File: src/rtl/ysyx_23060240_ifu_prefetch.sv
// Instruction fetch unit: AXI4 INCR line-burst read master feeding a {pc, inst, err} prefetch FIFO.
// Optional performance counters are built when IFU_PERF_EN is defined.
module ysyx_23060240_ifu_prefetch #(
    parameter logic [31:0] RESET_PC   = 32'h8000_0000,
    parameter int          BURST_LEN  = 4,
    parameter int          FIFO_DEPTH = 8,
    parameter logic [3:0]  AXI_ID     = 4'h0
) (
    input  logic        clk_i,
    input  logic        rst_ni,
    input  logic        redirect_valid_i,
    input  logic [31:0] redirect_pc_i,
    output logic        out_valid_o,
    input  logic        out_ready_i,
    output logic [31:0] out_pc_o,
    output logic [31:0] out_inst_o,
    output logic        out_err_o,
    output logic [31:0] araddr_o,
    output logic        arvalid_o,
    input  logic        arready_i,
    output logic [3:0]  arid_o,
    output logic [7:0]  arlen_o,
    output logic [2:0]  arsize_o,
    output logic [1:0]  arburst_o,
    input  logic        rvalid_i,
    output logic        rready_o,
    input  logic [31:0] rdata_i,
    input  logic [1:0]  rresp_i,
    input  logic        rlast_i,
    input  logic [3:0]  rid_i,
    output logic [31:0] perf_bursts_o,
    output logic [31:0] perf_drop_beats_o,
    output logic [31:0] perf_empty_cycles_o
);
    localparam int                LINE_B     = BURST_LEN * 4;
    localparam int                BI_W       = (BURST_LEN > 1) ? $clog2(BURST_LEN) : 1;
    localparam int                PTR_W      = (FIFO_DEPTH > 1) ? $clog2(FIFO_DEPTH) : 1;
    localparam int                CNT_W      = $clog2(FIFO_DEPTH) + 1;
    localparam logic [31:0]       LINE_B32   = 32'(LINE_B);
    localparam logic [31:0]       LINE_MASK  = ~(LINE_B32 - 32'd1);
    localparam logic [31:0]       RESET_LINE = RESET_PC & LINE_MASK;
    localparam logic [BI_W-1:0]   RESET_OFF  = BI_W'((RESET_PC & ~LINE_MASK) >> 2);
    localparam logic [CNT_W-1:0]  ISSUE_MAX  = CNT_W'(FIFO_DEPTH - BURST_LEN);

    typedef enum logic [2:0] {S_IDLE, S_AR, S_RD, S_DRAIN, S_HALT} state_e;

    state_e            state_q, state_d;
    logic [31:0]       line_q, line_d, araddr_q;
    logic [BI_W-1:0]   start_off_q, start_off_d, beat_idx_q, beat_idx_d;
    logic              err_seen_q, err_seen_d, ar_flush_q, ar_flush_d;
    logic              arvalid_q, rready_q;

    logic [31:0]       pc_mem   [2**PTR_W];
    logic [31:0]       inst_mem [2**PTR_W];
    logic              err_mem  [2**PTR_W];
    logic [PTR_W-1:0]  rd_ptr_q, wr_ptr_q;
    logic [CNT_W-1:0]  cnt_q;

    logic beat, push, pop, drop;
    logic unused_rid;

    assign unused_rid = ^rid_i;

    assign beat = rvalid_i && rready_q;
    // Beats ahead of the redirect target, after an error, or in the redirect cycle never enter the FIFO.
    assign push = (state_q == S_RD) && beat && !redirect_valid_i && !err_seen_q
                  && (beat_idx_q >= start_off_q);
    assign pop  = out_valid_o && out_ready_i;
    assign drop = beat && !push;

    assign out_valid_o = (cnt_q != '0);
    assign out_pc_o    = out_valid_o ? pc_mem[rd_ptr_q]   : 32'd0;
    assign out_inst_o  = out_valid_o ? inst_mem[rd_ptr_q] : 32'd0;
    assign out_err_o   = out_valid_o && err_mem[rd_ptr_q];

    assign araddr_o  = araddr_q;
    assign arvalid_o = arvalid_q;
    assign rready_o  = rready_q;
    assign arid_o    = AXI_ID;
    assign arlen_o   = 8'(BURST_LEN - 1);
    assign arsize_o  = 3'b010;
    assign arburst_o = 2'b01;

    always_comb begin
        state_d     = state_q;
        line_d      = line_q;
        start_off_d = start_off_q;
        beat_idx_d  = beat ? beat_idx_q + BI_W'(1) : beat_idx_q;
        err_seen_d  = err_seen_q;
        ar_flush_d  = ar_flush_q;
        case (state_q)
            S_IDLE: if (cnt_q <= ISSUE_MAX) state_d = S_AR;
            S_AR: begin
                if (arready_i) begin
                    state_d    = (ar_flush_q || redirect_valid_i) ? S_DRAIN : S_RD;
                    ar_flush_d = 1'b0;
                    err_seen_d = 1'b0;
                    beat_idx_d = '0;
                end else if (redirect_valid_i) begin
                    ar_flush_d = 1'b1;
                end
            end
            S_RD: begin
                if (beat) begin
                    if (rresp_i != 2'b00) err_seen_d = 1'b1;
                    if (rlast_i) begin
                        line_d      = line_q + LINE_B32;
                        start_off_d = '0;
                        beat_idx_d  = '0;
                        state_d     = (err_seen_q || rresp_i != 2'b00) ? S_HALT : S_IDLE;
                    end
                end
            end
            S_DRAIN: begin
                if (beat && rlast_i) begin
                    state_d    = S_IDLE;
                    beat_idx_d = '0;
                end
            end
            default: ;
        endcase
        // A redirect retargets the line immediately; an address already on AR must still be drained.
        if (redirect_valid_i) begin
            line_d      = redirect_pc_i & LINE_MASK;
            start_off_d = BI_W'((redirect_pc_i & ~LINE_MASK) >> 2);
            if (state_q == S_IDLE || state_q == S_HALT) begin
                state_d = S_IDLE;
            end else if (state_q == S_RD) begin
                state_d = (beat && rlast_i) ? S_IDLE : S_DRAIN;
            end
        end
    end

    always_ff @(posedge clk_i or negedge rst_ni) begin
        if (!rst_ni) begin
            state_q     <= S_IDLE;
            line_q      <= RESET_LINE;
            start_off_q <= RESET_OFF;
            beat_idx_q  <= '0;
            err_seen_q  <= 1'b0;
            ar_flush_q  <= 1'b0;
            araddr_q    <= RESET_LINE;
            arvalid_q   <= 1'b0;
            rready_q    <= 1'b0;
        end else begin
            state_q     <= state_d;
            line_q      <= line_d;
            start_off_q <= start_off_d;
            beat_idx_q  <= beat_idx_d;
            err_seen_q  <= err_seen_d;
            ar_flush_q  <= ar_flush_d;
            arvalid_q   <= (state_d == S_AR);
            rready_q    <= (state_d == S_RD) || (state_d == S_DRAIN);
            if (state_d == S_AR && state_q != S_AR) araddr_q <= line_d;
        end
    end

    always_ff @(posedge clk_i or negedge rst_ni) begin
        if (!rst_ni) begin
            rd_ptr_q <= '0;
            wr_ptr_q <= '0;
            cnt_q    <= '0;
        end else if (redirect_valid_i) begin
            rd_ptr_q <= '0;
            wr_ptr_q <= '0;
            cnt_q    <= '0;
        end else begin
            if (push) wr_ptr_q <= wr_ptr_q + PTR_W'(1);
            if (pop)  rd_ptr_q <= rd_ptr_q + PTR_W'(1);
            cnt_q <= cnt_q + CNT_W'(push) - CNT_W'(pop);
        end
    end

    always_ff @(posedge clk_i) begin
        if (push) begin
            pc_mem[wr_ptr_q]   <= line_q + {{(30-BI_W){1'b0}}, beat_idx_q, 2'b00};
            inst_mem[wr_ptr_q] <= rdata_i;
            err_mem[wr_ptr_q]  <= (rresp_i != 2'b00);
        end
    end

`ifdef IFU_PERF_EN
    logic [31:0] bursts_q, drops_q, empty_q;

    always_ff @(posedge clk_i or negedge rst_ni) begin
        if (!rst_ni) begin
            bursts_q <= 32'd0;
            drops_q  <= 32'd0;
            empty_q  <= 32'd0;
        end else begin
            if (arvalid_q && arready_i)         bursts_q <= bursts_q + 32'd1;
            if (drop)                           drops_q  <= drops_q + 32'd1;
            if (!out_valid_o && out_ready_i)    empty_q  <= empty_q + 32'd1;
        end
    end

    assign perf_bursts_o       = bursts_q;
    assign perf_drop_beats_o   = drops_q;
    assign perf_empty_cycles_o = empty_q;
`else
    logic unused_drop;
    assign unused_drop         = drop;
    assign perf_bursts_o       = 32'd0;
    assign perf_drop_beats_o   = 32'd0;
    assign perf_empty_cycles_o = 32'd0;
`endif

endmodule

File: config.mk
export PLATFORM = asap7
export DESIGN_NAME = ysyx_23060240_ifu_prefetch
export DESIGN_NICKNAME = d
export VERILOG_FILES = /design/src/rtl/ysyx_23060240_ifu_prefetch.sv
export SDC_FILE = /design/constraint.sdc
export NUM_CORES = 1
export LEC_CHECK = 0
export BUFFER_PORTS_ARGS = -buffer_cell BUFx2_ASAP7_75t_R
export CORE_MARGIN = 2.5
export CORE_UTILIZATION = 60
export CORNER = BC
export CTS_CLUSTER_SIZE = 8
export DETAILED_ROUTE_END_ITERATION = 10
export GPL_TIMING_DRIVEN = 0
export HOLD_SLACK_MARGIN = 6.0
export PLACE_DENSITY_LB_ADDON = 0.05
export SKIP_CTS_REPAIR_TIMING = 1
export SYNTH_ARGS = -nofsm -noshare
export SYNTH_HDL_FRONTEND = slang
export SYNTH_SLANG_ARGS = --single-unit
File: constraint.sdc
# times in ps, capacitances in fF
create_clock -name clk_i -period 537 [get_ports clk_i]
set_input_delay 80.55 -clock clk_i [delete_from_list [all_inputs] [get_ports clk_i]]
set_output_delay 80.55 -clock clk_i [all_outputs]
set_load 0.5 [all_outputs]
## After elaboration in Yosys (flattened, before gate mapping)

Memory sizes are Yosys's and may differ from the RTL's.
Cells that the tools add are included.
W data, S select, Z words.

| storage, ports and cells | value |
|---|---|
| bits of input ports | 77 |
| memory bits (read-only) | 0 |
| flip-flop bits (word level) | 85 |
| memories | 3 |
| memory bits (writable) | 520 |
| word-level logic and storage cells | 104 |
| latch bits | 0 |
| output and inout port bits | 213 |

| operators by class | value |
|---|---|
| muxes and demuxes | 41 |
| order comparisons | 2 |
| bitwise operators | 0 |
| shifts and indexed selects | 0 |
| reduce and logical (&&, ||, !) cells | 28 |
| div/mod/pow operators | 0 |
| multipliers | 0 |
| $add $sub $neg | 7 |
| equality and inequality tests | 11 |

Memory list:

| name | depth | width | rd ports | clocked after memory_dff | write ports | line | source |
|---|---|---|---|---|---|---|---|
| inst_mem | 8 | 32 | 1 | 0 | 1 | 54 | `logic [31:0] inst_mem [2**PTR_W];` |
| pc_mem | 8 | 32 | 1 | 0 | 1 | 53 | `logic [31:0] pc_mem [2**PTR_W];` |
| err_mem | 8 | 1 | 1 | 0 | 1 | 55 | `logic err_mem [2**PTR_W];` |

Operators with widths:

| operator | number |
|---|---|
| $mux W32 | 6 |
| $mux W3 | 13 |
| $add A32 B4 Y32 | 1 |
| $add A32 B5 Y32 const B | 1 |
| $mux W2 | 10 |
| $reduce_bool A2 Y1 | 8 |
| $eq A3 B2 Y1 const B | 4 |
| $pmux W3 S4 | 1 |
| $logic_and A1 B1 Y1 | 9 |
| $mux W1 | 8 |
| $add A3 B1 Y3 const B | 2 |
| $eq A3 B1 Y1 const B | 2 |
| $pmux W2 S3 | 1 |
| $add A4 B1 Y4 | 1 |
| $le A4 B3 Y1 const B | 1 |
| $logic_or A1 B1 Y1 | 4 |
| $mux W4 | 1 |
| $ne A2 B2 Y1 const B | 2 |
| $reduce_and A4 Y1 | 1 |
| $reduce_bool A4 Y1 | 1 |
| $sub A4 B1 Y4 | 1 |
| $eq A3 B3 Y1 const B | 1 |
| $logic_not A3 Y1 | 1 |
| $ne A3 B1 Y1 const B | 1 |
| 7 further kinds | 8 |

## Logic depth before layout (Yosys ltp)

Gate-level depths: netlist of the first run.

| logic depth | value |
|---|---|
| depth in word-level cells | 11 |
| depth in mapped cells | 12 |
| depth with buffers taken out | 9 |

## Worst setup path before layout of the first run

No wires, ideal clock.

| timing path | value |
|---|---|
| path type | input-to-reg |
| start | input redirect_valid_i |
| end | register cnt_q[2] |
| arrival time | 297.5 ps |
| buffers on the path | 2 |
| stages on the path | 11 |
| setup time | 14.6 ps |
| setup slack | 224.9 ps |
| cells stage by stage | BUFx2 INVx1 NAND2x1 AO211x2 BUFx3 XNOR2x2 NOR2x1 FAx1 XNOR2x2 XNOR2x2 AND2x2 |

| on the way | value |
|---|---|
| cells in the longest elaborated chain, start to end | 7 |

RTL lines:

| item | line | source |
|---|---|---|
| start: declaration | 11 | `input logic redirect_valid_i,` |
| $logic_not A1 Y1 | 66 | `assign push = (state_q == S_RD) && beat && !redirect_valid_i && !err_seen_q` |
| $logic_and A1 B1 Y1 (2 in series) | 66 |  |
| $logic_and A1 B1 Y1 | 67 | `&& (beat_idx_q >= start_off_q);` |
| $add A4 B1 Y4 | 170 | `cnt_q <= cnt_q + CNT_W'(push) - CNT_W'(pop);` |
| $sub A4 B1 Y4 | 170 |  |
| $mux W4 * | 163 | `end else if (redirect_valid_i) begin` |
| end signal: assignment | 170 |  |
| end: declaration | 57 | `logic [CNT_W-1:0] cnt_q;` |

Every way passes the cells marked *; elsewhere a longest branch is shown, timed or not.
A chain may end at the register's enable or synchronous reset.

## Worst setup path after layout of the first run

| timing path | value |
|---|---|
| start | register rd_ptr_q[1] |
| end | output out_err_o |

| on the way | value |
|---|---|
| cells in the longest elaborated chain, start to end | 2 |

RTL lines:

| item | line | source |
|---|---|---|
| start: declaration | 56 | `logic [PTR_W-1:0] rd_ptr_q, wr_ptr_q;` |
| start signal: assignment | 169 | `if (pop) rd_ptr_q <= rd_ptr_q + PTR_W'(1);` |
| $mem_v2 Z8 W1 | n/a |  |
| $logic_and A1 B1 Y1 | 74 | `assign out_err_o = out_valid_o && err_mem[rd_ptr_q];` |
| end: declaration | 17 | `output logic out_err_o,` |

No other way between the ends.

==> impl_metrics.prom, run 1 <==
# TYPE chip_impl_metric gauge
chip_impl_info{name="status",value="finished clean"} 1
chip_impl_info{name="yosys.area.top_type",value="DFFHQNx1"} 1
chip_impl_metric{name="async_flop_share",unit="%"} 14.0
chip_impl_metric{name="layout.cells.non_filler",unit=""} 4170
chip_impl_metric{name="synth-compound-area-share",unit="%"} 22.5
chip_impl_metric{name="num_rows",unit=""} 98
chip_impl_metric{name="post_synth_num_cell_types",unit=""} 40
chip_impl_metric{name="worst-path-buf-inv",unit=""} 5
chip_impl_metric{name="cts.path.max_buffers",unit=""} 3
chip_impl_metric{name="fp.dieArea",unit="um2"} 1010
chip_impl_metric{name="crit_required",unit="ps"} 456
chip_impl_metric{name="synth-seq-area-share",unit="%"} 42.5
chip_impl_metric{name="cts.reportedPaths.clkPinSlew",unit="ps"} 9
chip_impl_metric{name="syn-cell-area",unit="um2"} 432
chip_impl_info{name="timing.critical_path.from_type",value="register"} 1
chip_impl_metric{name="post_synth_inst_count",unit=""} 3460
chip_impl_metric{name="grt_max_degree",unit=""} 86
chip_impl_metric{name="clock_skew",unit="ps"} 10.2
chip_impl_metric{name="ios",unit=""} 290
chip_impl_metric{name="dr_total_vias",unit=""} 32900
chip_impl_info{name="timing.rr.start",value="line_q[2]"} 1
chip_impl_metric{name="place.gp.congestion",unit=""} 0.619
chip_impl_metric{name="setup-tns-final",unit="ps"} 0
chip_impl_info{name="rsz_0062_raised_after_global_routing",value="false"} 1
chip_impl_info{name="synth-main-ff-cell",value="DFFHQNx1"} 1
chip_impl_metric{name="rr_worst_depth",unit=""} 9
chip_impl_metric{name="tightestPinTransition",unit="ps"} 127
chip_impl_metric{name="detail_route.wirelength",unit="um"} 11800
chip_impl_metric{name="clkLatencyLatePin",unit="ps"} 80
chip_impl_info{name="worstReg2RegEnd",value="pc_mem[0][29]"} 1
chip_impl_metric{name="cts_buffers",unit=""} 85
chip_impl_info{name="tritoncts_clock_tree",value="built"} 1
chip_impl_metric{name="swShare",unit="%"} 29.0
chip_impl_metric{name="area.sequential",unit="um2"} 184
chip_impl_metric{name="final_min_period_over_clock_period",unit="%"} 76.8
chip_impl_metric{name="cap_viol_max_count",unit=""} 0
chip_impl_metric{name="yosysWarningCount",unit=""} 1
chip_impl_metric{name="drive_above_1_share",unit="%"} 35.8
chip_impl_info{name="critPathCaptureType",value="primary output"} 1
chip_impl_info{name="worst_path_max_delay_cell",value="DFFASRHQNx1"} 1
chip_impl_metric{name="place.port_buffers",unit=""} 169
chip_impl_metric{name="areaGrowthSynthToFinish",unit="%"} 13.0
chip_impl_info{name="synth.area.top_cells",value="DFFHQNx1 (35%), AO21x1 (9.9%), DFFASRHQNx1 (7.5%)"} 1
chip_impl_metric{name="maximum_cell_stage_delay_along_the_critical_path",unit="ps"} 38
chip_impl_metric{name="area_taken_by_multi_input_logic_gates",unit="um2"} 205
chip_impl_info{name="critPathTopFamily",value="buffers and inverters"} 1
chip_impl_info{name="worst-setup-path-type",value="register to primary output"} 1
chip_impl_metric{name="share_clk_of_total_power",unit="%"} 39.5
chip_impl_metric{name="floorplan.die.height",unit="um"} 31.8
chip_impl_metric{name="setup_viol",unit=""} 0
chip_impl_info{name="synth_comb_area_leader",value="simple AND/OR/NAND/NOR gates"} 1
chip_impl_metric{name="fmax",unit="MHz"} 2430
chip_impl_metric{name="first_pass_iters",unit=""} 4
chip_impl_metric{name="syn-mean-instance-area",unit="um2"} 0.125
chip_impl_metric{name="net_switching_power",unit="mW"} 1.59
chip_impl_metric{name="report.final.slew_viol_count",unit=""} 0
chip_impl_metric{name="max_slew_margin_vs_limit",unit="%"} 60.2
chip_impl_metric{name="worstPathArrival",unit="ps"} 332
chip_impl_metric{name="drtIter0Drc",unit=""} 762
chip_impl_metric{name="place_hpwl",unit="um"} 8730
chip_impl_metric{name="yosys.area_share.simple",unit="%"} 23.5
chip_impl_metric{name="start_util",unit="%"} 61.0
chip_impl_metric{name="reg2reg_setup_slack",unit="ps"} 208
chip_impl_metric{name="final_hold_viol_count",unit=""} 0
chip_impl_info{name="crit_chain",value="BUFx2, INVx1, BUFx2, BUFx2, OA211x2, OR3x1, AND3x1, BUFx2"} 1
chip_impl_metric{name="globalRouteTotalUtil",unit="%"} 13.4
chip_impl_metric{name="synth_top_area_share",unit="%"} 35.1
chip_impl_metric{name="synth-adder-area-share",unit="%"} 0.0944
chip_impl_metric{name="number_of_fill_cells_in_the_layout",unit=""} 3676
chip_impl_metric{name="final_antenna_net_count",unit=""} 0
chip_impl_metric{name="placed_cells",unit=""} 4071
chip_impl_metric{name="power_per_cell_area",unit="nW/um2"} 11200
chip_impl_metric{name="yosys.area_share.xor_xnor",unit="%"} 1.34
chip_impl_metric{name="cp_max_fo",unit=""} 10
chip_impl_metric{name="cts_max_level",unit=""} 3
chip_impl_metric{name="design.core.area",unit="um2"} 709
chip_impl_metric{name="via_count_of_the_first_global_routing_pass",unit=""} 29600
chip_impl_metric{name="intPower",unit="mW"} 3.90
chip_impl_metric{name="post_drt_wl_per_cell",unit="um"} 2.82
chip_impl_info{name="crit_top_cell",value="BUFx2"} 1
chip_impl_metric{name="ys_ff_latch",unit=""} 605
chip_impl_info{name="min-delay-path-class",value="primary input to asynchronous set/reset pin"} 1
chip_impl_metric{name="number_of_diodes_added_for_antenna_fixing",unit=""} 0
chip_impl_metric{name="post-route-drc-count",unit=""} 0
chip_impl_metric{name="globalRoute.totalOverflow",unit=""} 0
chip_impl_metric{name="grt_first_pass_wirelength",unit="um"} 17100
chip_impl_metric{name="max_ir_drop_vdd",unit="V"} 0.00576
chip_impl_metric{name="comb_power_share",unit="%"} 29.9
chip_impl_metric{name="via_per_inst",unit=""} 7.89
chip_impl_metric{name="timing.final.crit_period",unit="ps"} 412
chip_impl_info{name="clock-root-buffer",value="BUFx8"} 1
chip_impl_metric{name="share_seq_of_total_power",unit="%"} 30.6
chip_impl_metric{name="cellLeakagePower",unit="nW"} 347
chip_impl_metric{name="cts_num_sinks",unit=""} 605
chip_impl_metric{name="nets",unit=""} 3994
chip_impl_metric{name="die_width",unit="um"} 31.8
[placed cells by master (no fill, tap or decap), drive strengths merged]
cell,instances
DFFASRHQN,85
OAI22,1
OR2,19
AOI21,13
OA31,9
OA22,1
XOR2,16
XNOR2,20
AO22,2
DFFHQN,520
AOI211,2
OR4,32
AND2,269
NAND3,3
AND4,16
BUF,645
AO21,493
NOR2,213
OR5,13
AO32,2
TIELO,109
NAND2,366
AO31,6
AO211,1
FA,2
NOR3,2
TIEHI,89
OAI21,15
OR3,139
AND5,2
AOI22,1
OA21,146
OA211,267
INV,337
AND3,68
[per-layer routing]
layer / vias to the layer above / wire [um] / track usage (%)
M2: 17700 / 3930 / 29.7
M7: - / 0 / 0
M5: 10 / 454 / 3.17
M4: 380 / 1650 / 4.00
M3: 2775 / 5710 / 28.3
M6: 0 / 10 / 0.0777
M1: 12000 / - / -
[per-stage QoR]
stage | worst slack (ps) | hold WS (ps) | power [mW] | util [%] | area, um2
after detailed placement | 182 | 35.5 | 3.34 | 65.0 | 460
after global placement | 184 | 35.4 | 3.33 | 65.0 | 460
final | 125 | 13.1 | 5.49 | 68.9 | 489
after global routing | 117 | 10.5 | 5.61 | 68.9 | 489
after CTS | 128 | 10.1 | 5.48 | 68.8 | 488
after floorplan | 225 | 34.3 | 2.86 | - | 441
[flip-flops by register name, indices dropped and copies added, names as in the netlist]
name         flops
inst_mem       256
pc_mem         256
araddr_o        32
line_q          32
err_mem          8
cnt_q            4
rd_ptr_q         3
state_q          3
wr_ptr_q         3
beat_idx_q       2
start_off_q      2
ar_flush_q       1
arvalid_o        1
err_seen_q       1
rready_o         1
[Yosys cell counts, drive strengths merged (3+ instances only)]
master	count
AND2	269
AND3	68
AND4	16
AO21	493
AO31	6
AOI21	13
BUF	378
DFFASRHQN	85
DFFHQN	520
INV	336
NAND2	366
NAND3	3
NOR2	213
OA21	146
OA211	267
OA31	9
OAI21	15
OR2	19
OR3	139
OR4	32
OR5	13
XNOR2	20
XOR2	16
[worst register-to-register path: cells and delay by family (launching register included)]
kind                       cells  stage delay [ps]
and+or+nand+nor                5              161
DFF                            1               54
AOI/OAI and AO/OA              2               49
adders and majority gates      1               33
buffers and inverters          1               19
[cells by family (layout without fill, tap and decap cells)]
| family | count (synthesis) | in the layout |
|---|---|---|
| compound gates | 959 | 959 |
| xor+xnor | 36 | 36 |
| fa+ha+maj | 2 | 2 |
| buf+inv | 714 | 982 |
| flops | 605 | 605 |
| other cells | 2 | 198 |
| simple gates | 1142 | 1142 |
[area by class of cell]
cell class / count / area share (%)
Clock buffer: 95 / 5.60
Multi-Input combinational cell: 2139 / 42.0
Inverter: 336 / 3.01
Sequential cell: 605 / 37.6
Timing Repair Buffer: 172 / 2.67
Clock inverter: 1 / 0.0298
Tie cell: 198 / 1.77
Buffer: 378 / 5.87
Tap cell: 246 / 1.47
[power by group through the flow]
stage | Sequential (mW) | Combinational [mW] | Clock [mW]
CTS | 1.68 | 1.63 | 2.16
global placement | 1.72 | 1.62 | 0
detailed placement | 1.72 | 1.63 | 0
global route | 1.68 | 1.70 | 2.23
floorplan | 1.71 | 1.15 | 0
finish | 1.68 | 1.64 | 2.17
[worst max path at each step]
stage	start	to	slack [ps]	cells past startpoint
global route	rd_ptr_q[1]	out_inst_o[7]	117	8
global placement	rvalid_i	pc_mem[7][3]	184	9
detailed placement	redirect_valid_i	pc_mem[7][1]	182	8
CTS	rd_ptr_q[1]	out_inst_o[7]	128	8
floorplan	redirect_valid_i	cnt_q[2]	225	11
finish	rd_ptr_q[1]	out_err_o	125	8
No activity file was read; power rests on OpenSTA's default activity.
==> run 2, diff against run 1 <==
--- a/config.mk
+++ b/config.mk
@@ -5,9 +5,10 @@
 export SDC_FILE = /design/constraint.sdc
 export NUM_CORES = 1
 export LEC_CHECK = 0
+export ABC_AREA = 1
 export BUFFER_PORTS_ARGS = -buffer_cell BUFx2_ASAP7_75t_R
 export CORE_MARGIN = 2.5
-export CORE_UTILIZATION = 60
+export CORE_UTILIZATION = 54
 export CORNER = BC
 export CTS_CLUSTER_SIZE = 8
 export DETAILED_ROUTE_END_ITERATION = 10
==> constraint.sdc (replaced) <==
# times in ps, capacitances in fF
create_clock -name clk_i -period 366 [get_ports clk_i]
set_input_delay 54.9 -clock clk_i [delete_from_list [all_inputs] [get_ports clk_i]]
set_output_delay 54.9 -clock clk_i [all_outputs]
set_load 0.5 [all_outputs]
==> run 2 against run 1 <==
Clock power grew 53%. First-iteration DRC count is 27% lower. Combinational power grew 90%. Global-route usage shrank 1.3 points. Synthesized cell count shrank 3.8%. Clock skew shrank 0.89 ps. Non-clock buffer count rose by 76. Final cell count shrank 0.55%. Count of clock-buffer cells in the layout is 13 higher. Critical endpoint is now out_pc_o[12].
==> impl_metrics.prom, run 2 <==
# TYPE chip_impl_metric gauge
chip_impl_info{name="status",value="finished clean"} 1
chip_impl_metric{name="drtIter0Drc",unit=""} 555
chip_impl_metric{name="cts_num_sinks",unit=""} 605
chip_impl_metric{name="clock_skew",unit="ps"} 9.27
chip_impl_metric{name="final_hold_viol_count",unit=""} 0
chip_impl_metric{name="worstPathArrival",unit="ps"} 302
chip_impl_metric{name="via_count_of_the_first_global_routing_pass",unit=""} 29100
chip_impl_metric{name="worst-path-buf-inv",unit=""} 5
chip_impl_metric{name="final_antenna_net_count",unit=""} 0
chip_impl_metric{name="synth_top_area_share",unit="%"} 35.2
chip_impl_metric{name="syn-cell-area",unit="um2"} 431
chip_impl_metric{name="post_drt_wl_per_cell",unit="um"} 2.79
chip_impl_metric{name="fmax",unit="MHz"} 2800
chip_impl_metric{name="cts_max_level",unit=""} 3
chip_impl_info{name="post-synth-top-count-cell",value="AO21x1"} 1
chip_impl_metric{name="net_switching_power",unit="mW"} 2.96
chip_impl_info{name="mostFrequentLayoutCell",value="AO21x1"} 1
chip_impl_metric{name="num_rows",unit=""} 103
chip_impl_metric{name="area.sequential",unit="um2"} 184
chip_impl_info{name="synth_common_cells",value="AO21x1 (1181), DFFHQNx1 (520), NOR2x1 (397), BUFx2 (315), OAI21x1 (224)"} 1
chip_impl_metric{name="swShare",unit="%"} 31.2
chip_impl_info{name="rsz_0062_raised_after_global_routing",value="true"} 1
chip_impl_info{name="timing.critical_path.from_type",value="register"} 1
chip_impl_metric{name="number_of_diodes_added_for_antenna_fixing",unit=""} 0
chip_impl_metric{name="detail_route.wirelength",unit="um"} 11600
chip_impl_metric{name="clkLatencyLatePin",unit="ps"} 79
chip_impl_metric{name="post_synth_num_cell_types",unit=""} 37
chip_impl_metric{name="fp.dieArea",unit="um2"} 1110
chip_impl_metric{name="cp_max_fo",unit=""} 10
chip_impl_metric{name="dpl-instance-area",unit="um2"} 459
chip_impl_metric{name="final_min_period_over_clock_period",unit="%"} 97.5
chip_impl_metric{name="tightestPinTransition",unit="ps"} 85.5
chip_impl_metric{name="areaGrowthSynthToFinish",unit="%"} 15.1
chip_impl_metric{name="crit_required",unit="ps"} 311
chip_impl_info{name="synth.area.top_cells",value="DFFHQNx1 (35%), AO21x1 (24%), NOR2x1 (8.1%)"} 1
chip_impl_metric{name="post-route-drc-count",unit=""} 0
chip_impl_metric{name="globalRoute.totalOverflow",unit=""} 0
chip_impl_metric{name="ys_ff_latch",unit=""} 605
chip_impl_metric{name="report.final.slew_viol_count",unit=""} 0
chip_impl_info{name="critPathCaptureType",value="primary output"} 1
chip_impl_info{name="yosys.area.top_type",value="DFFHQNx1"} 1
chip_impl_metric{name="via_per_inst",unit=""} 7.77
chip_impl_metric{name="intPower",unit="mW"} 6.52
chip_impl_metric{name="place.gp.congestion",unit=""} 0.596
chip_impl_info{name="tritoncts_clock_tree",value="built"} 1
chip_impl_metric{name="place_hpwl",unit="um"} 8720
chip_impl_metric{name="power_per_cell_area",unit="nW/um2"} 19100
chip_impl_info{name="worst_path_max_delay_cell",value="DFFASRHQNx1"} 1
chip_impl_metric{name="final_design_area_no_fill",unit="um2"} 496
chip_impl_info{name="largest_registers",value="inst_mem: 256 flops, pc_mem: 256 flops"} 1
chip_impl_info{name="crit_top_cell",value="AO21x1"} 1
chip_impl_info{name="synth-main-ff-cell",value="DFFHQNx1"} 1
chip_impl_info{name="layout_common_cells",value="AO21x1 (1181), BUFx2 (569), DFFHQNx1 (520)"} 1
chip_impl_metric{name="share_clk_of_total_power",unit="%"} 35.1
chip_impl_metric{name="place.port_buffers",unit=""} 170
chip_impl_metric{name="cts_buffers",unit=""} 85
chip_impl_metric{name="cellLeakagePower",unit="nW"} 317
chip_impl_info{name="crit_chain",value="BUFx4f, INVx3, BUFx4f, BUFx3, AO21x1, AO21x1, AO21x1, AOI21x1, BUFx2"} 1
chip_impl_metric{name="post-route-util",unit="%"} 63.3
chip_impl_metric{name="maximum_cell_stage_delay_along_the_critical_path",unit="ps"} 43
chip_impl_info{name="worst-setup-path-type",value="register to primary output"} 1
chip_impl_metric{name="ios",unit=""} 290
chip_impl_metric{name="max_ir_drop_vdd",unit="V"} 0.00961
chip_impl_info{name="critPathTopFamily",value="buffers and inverters"} 1
chip_impl_info{name="clock-root-buffer",value="BUFx8"} 1
chip_impl_metric{name="timing.final.crit_period",unit="ps"} 357
chip_impl_metric{name="share_seq_of_total_power",unit="%"} 32.0
chip_impl_metric{name="synth-seq-area-share",unit="%"} 42.7
chip_impl_metric{name="layout.cells.non_filler",unit=""} 4147
chip_impl_info{name="min-delay-path-class",value="primary input to register"} 1
chip_impl_metric{name="number_of_fill_cells_in_the_layout",unit=""} 4108
chip_impl_metric{name="yosysWarningCount",unit=""} 1
chip_impl_metric{name="first_pass_iters",unit=""} 4
chip_impl_metric{name="cts.path.max_buffers",unit=""} 3
chip_impl_metric{name="grt_max_degree",unit=""} 86
chip_impl_metric{name="nets",unit=""} 3944
chip_impl_metric{name="async_flop_share",unit="%"} 14.0
chip_impl_metric{name="cap_viol_max_count",unit=""} 0
chip_impl_metric{name="die_width",unit="um"} 33.2
chip_impl_metric{name="globalRouteTotalUtil",unit="%"} 12.1
chip_impl_metric{name="floorplan.die.height",unit="um"} 33.2
chip_impl_metric{name="cts.reportedPaths.clkPinSlew",unit="ps"} 8
chip_impl_metric{name="grt_first_pass_wirelength",unit="um"} 16900
chip_impl_metric{name="start_util",unit="%"} 55.0
chip_impl_metric{name="comb_power_share",unit="%"} 32.9
chip_impl_metric{name="drive_above_1_share",unit="%"} 22.9
chip_impl_metric{name="placed_cells",unit=""} 3953
chip_impl_metric{name="design.core.area",unit="um2"} 784
chip_impl_metric{name="power.total",unit="mW"} 9.49
chip_impl_metric{name="area_taken_by_multi_input_logic_gates",unit="um2"} 211
chip_impl_metric{name="syn-mean-instance-area",unit="um2"} 0.129
chip_impl_metric{name="dr_total_vias",unit=""} 32200
chip_impl_metric{name="setup_viol",unit=""} 0
chip_impl_metric{name="post_synth_inst_count",unit=""} 3329
chip_impl_metric{name="max_slew_margin_vs_limit",unit="%"} 73.3
run 2: changes by cell type after synthesis, moves of 209 or more:
cell,change
AO21x1,+690
OA211x2,-266
NAND2x1,-248
OAI21x1,+209
AND2x2,-238
INVx1,-214
run 2: final cells by class:
cell class	count	area share, %
Tie cell	198	1.75
Tap cell	258	1.52
Multi-Input combinational cell	2213	42.6
Sequential cell	605	37.1
Clock buffer	108	5.80
Inverter	136	1.26
Timing Repair Buffer	253	3.82
Buffer	373	6.02
Clock inverter	3	0.182
run 2: per-layer routing:
| metal | track usage (%) | vias up | routed length, um |
|---|---|---|---|
| M1 | - | 12000 | - |
| M2 | 26.3 | 17600 | 4000 |
| M3 | 25.4 | 2366 | 5730 |
| M4 | 4.08 | 341 | 1450 |
| M5 | 2.87 | 6 | 405 |
| M6 | 0 | 0 | 6 |
| M7 | 0 | - | 0 |
run 2: cells by family (layout without fill, tap and decap cells):
kind of cell | after synthesis | after routing | share of synthesized area [%]
AOI/OAI and AO/OA | 1524 | 1524 | 33.3
and+or+nand+nor | 648 | 648 | 14.2
DFF | 605 | 605 | 42.7
buffers and inverters | 509 | 873 | 8.28
xor gates and xnor gates | 39 | 39 | 1.45
adders and majority gates | 2 | 2 | 0.0948
other | 2 | 198 | 0.0203
run 2: metrics by stage:
stage	hold WS, ps	TNS (ps)	setup WS [ps]
6_report	9.59	0	9.01
5_1_grt	6.66	-2.41	-1.09
2_1_floorplan	29.1	0	89.1
4_1_cts	-15.9	-2225	-42.6
3_3_place_gp	42.3	0	42.9
3_5_place_dp	42.6	0	43.2
run 2: final timing paths:
path	startpoint	end	slack [ps]	cells past startpoint
worst max-delay path	rd_ptr_q[0]	out_pc_o[12]	9	9
worst min-delay path	rresp_i[1]	err_mem[3]	10	3
worst max register to register	beat_idx_q[0]	pc_mem[1][31]	42	10
worst min register to register	pc_mem[3][20]	pc_mem[3][20]	43	2
max in group asynchronous	rst_ni	line_q[31]	275	5
min in group asynchronous	rst_ni	line_q[13]	15	4
run 2: tightest hold or removal path, delay by kind of cell:
family / cells / cell delay [ps]
AND/OR/NAND/NOR: 1 / 17
buffers and inverters: 1 / 11
AO/OA/AOI/OAI: 1 / 9
run 2: power groups by stage:
stage | sequential, mW | combinational, mW | clock (mW)
finish | 3.04 | 3.12 | 3.33
global route | 3.05 | 3.27 | 3.43
CTS | 3.04 | 3.10 | 3.34
detailed placement | 3.10 | 3.09 | 0
global placement | 3.09 | 3.07 | 0
floorplan | 3.07 | 2.33 | 0
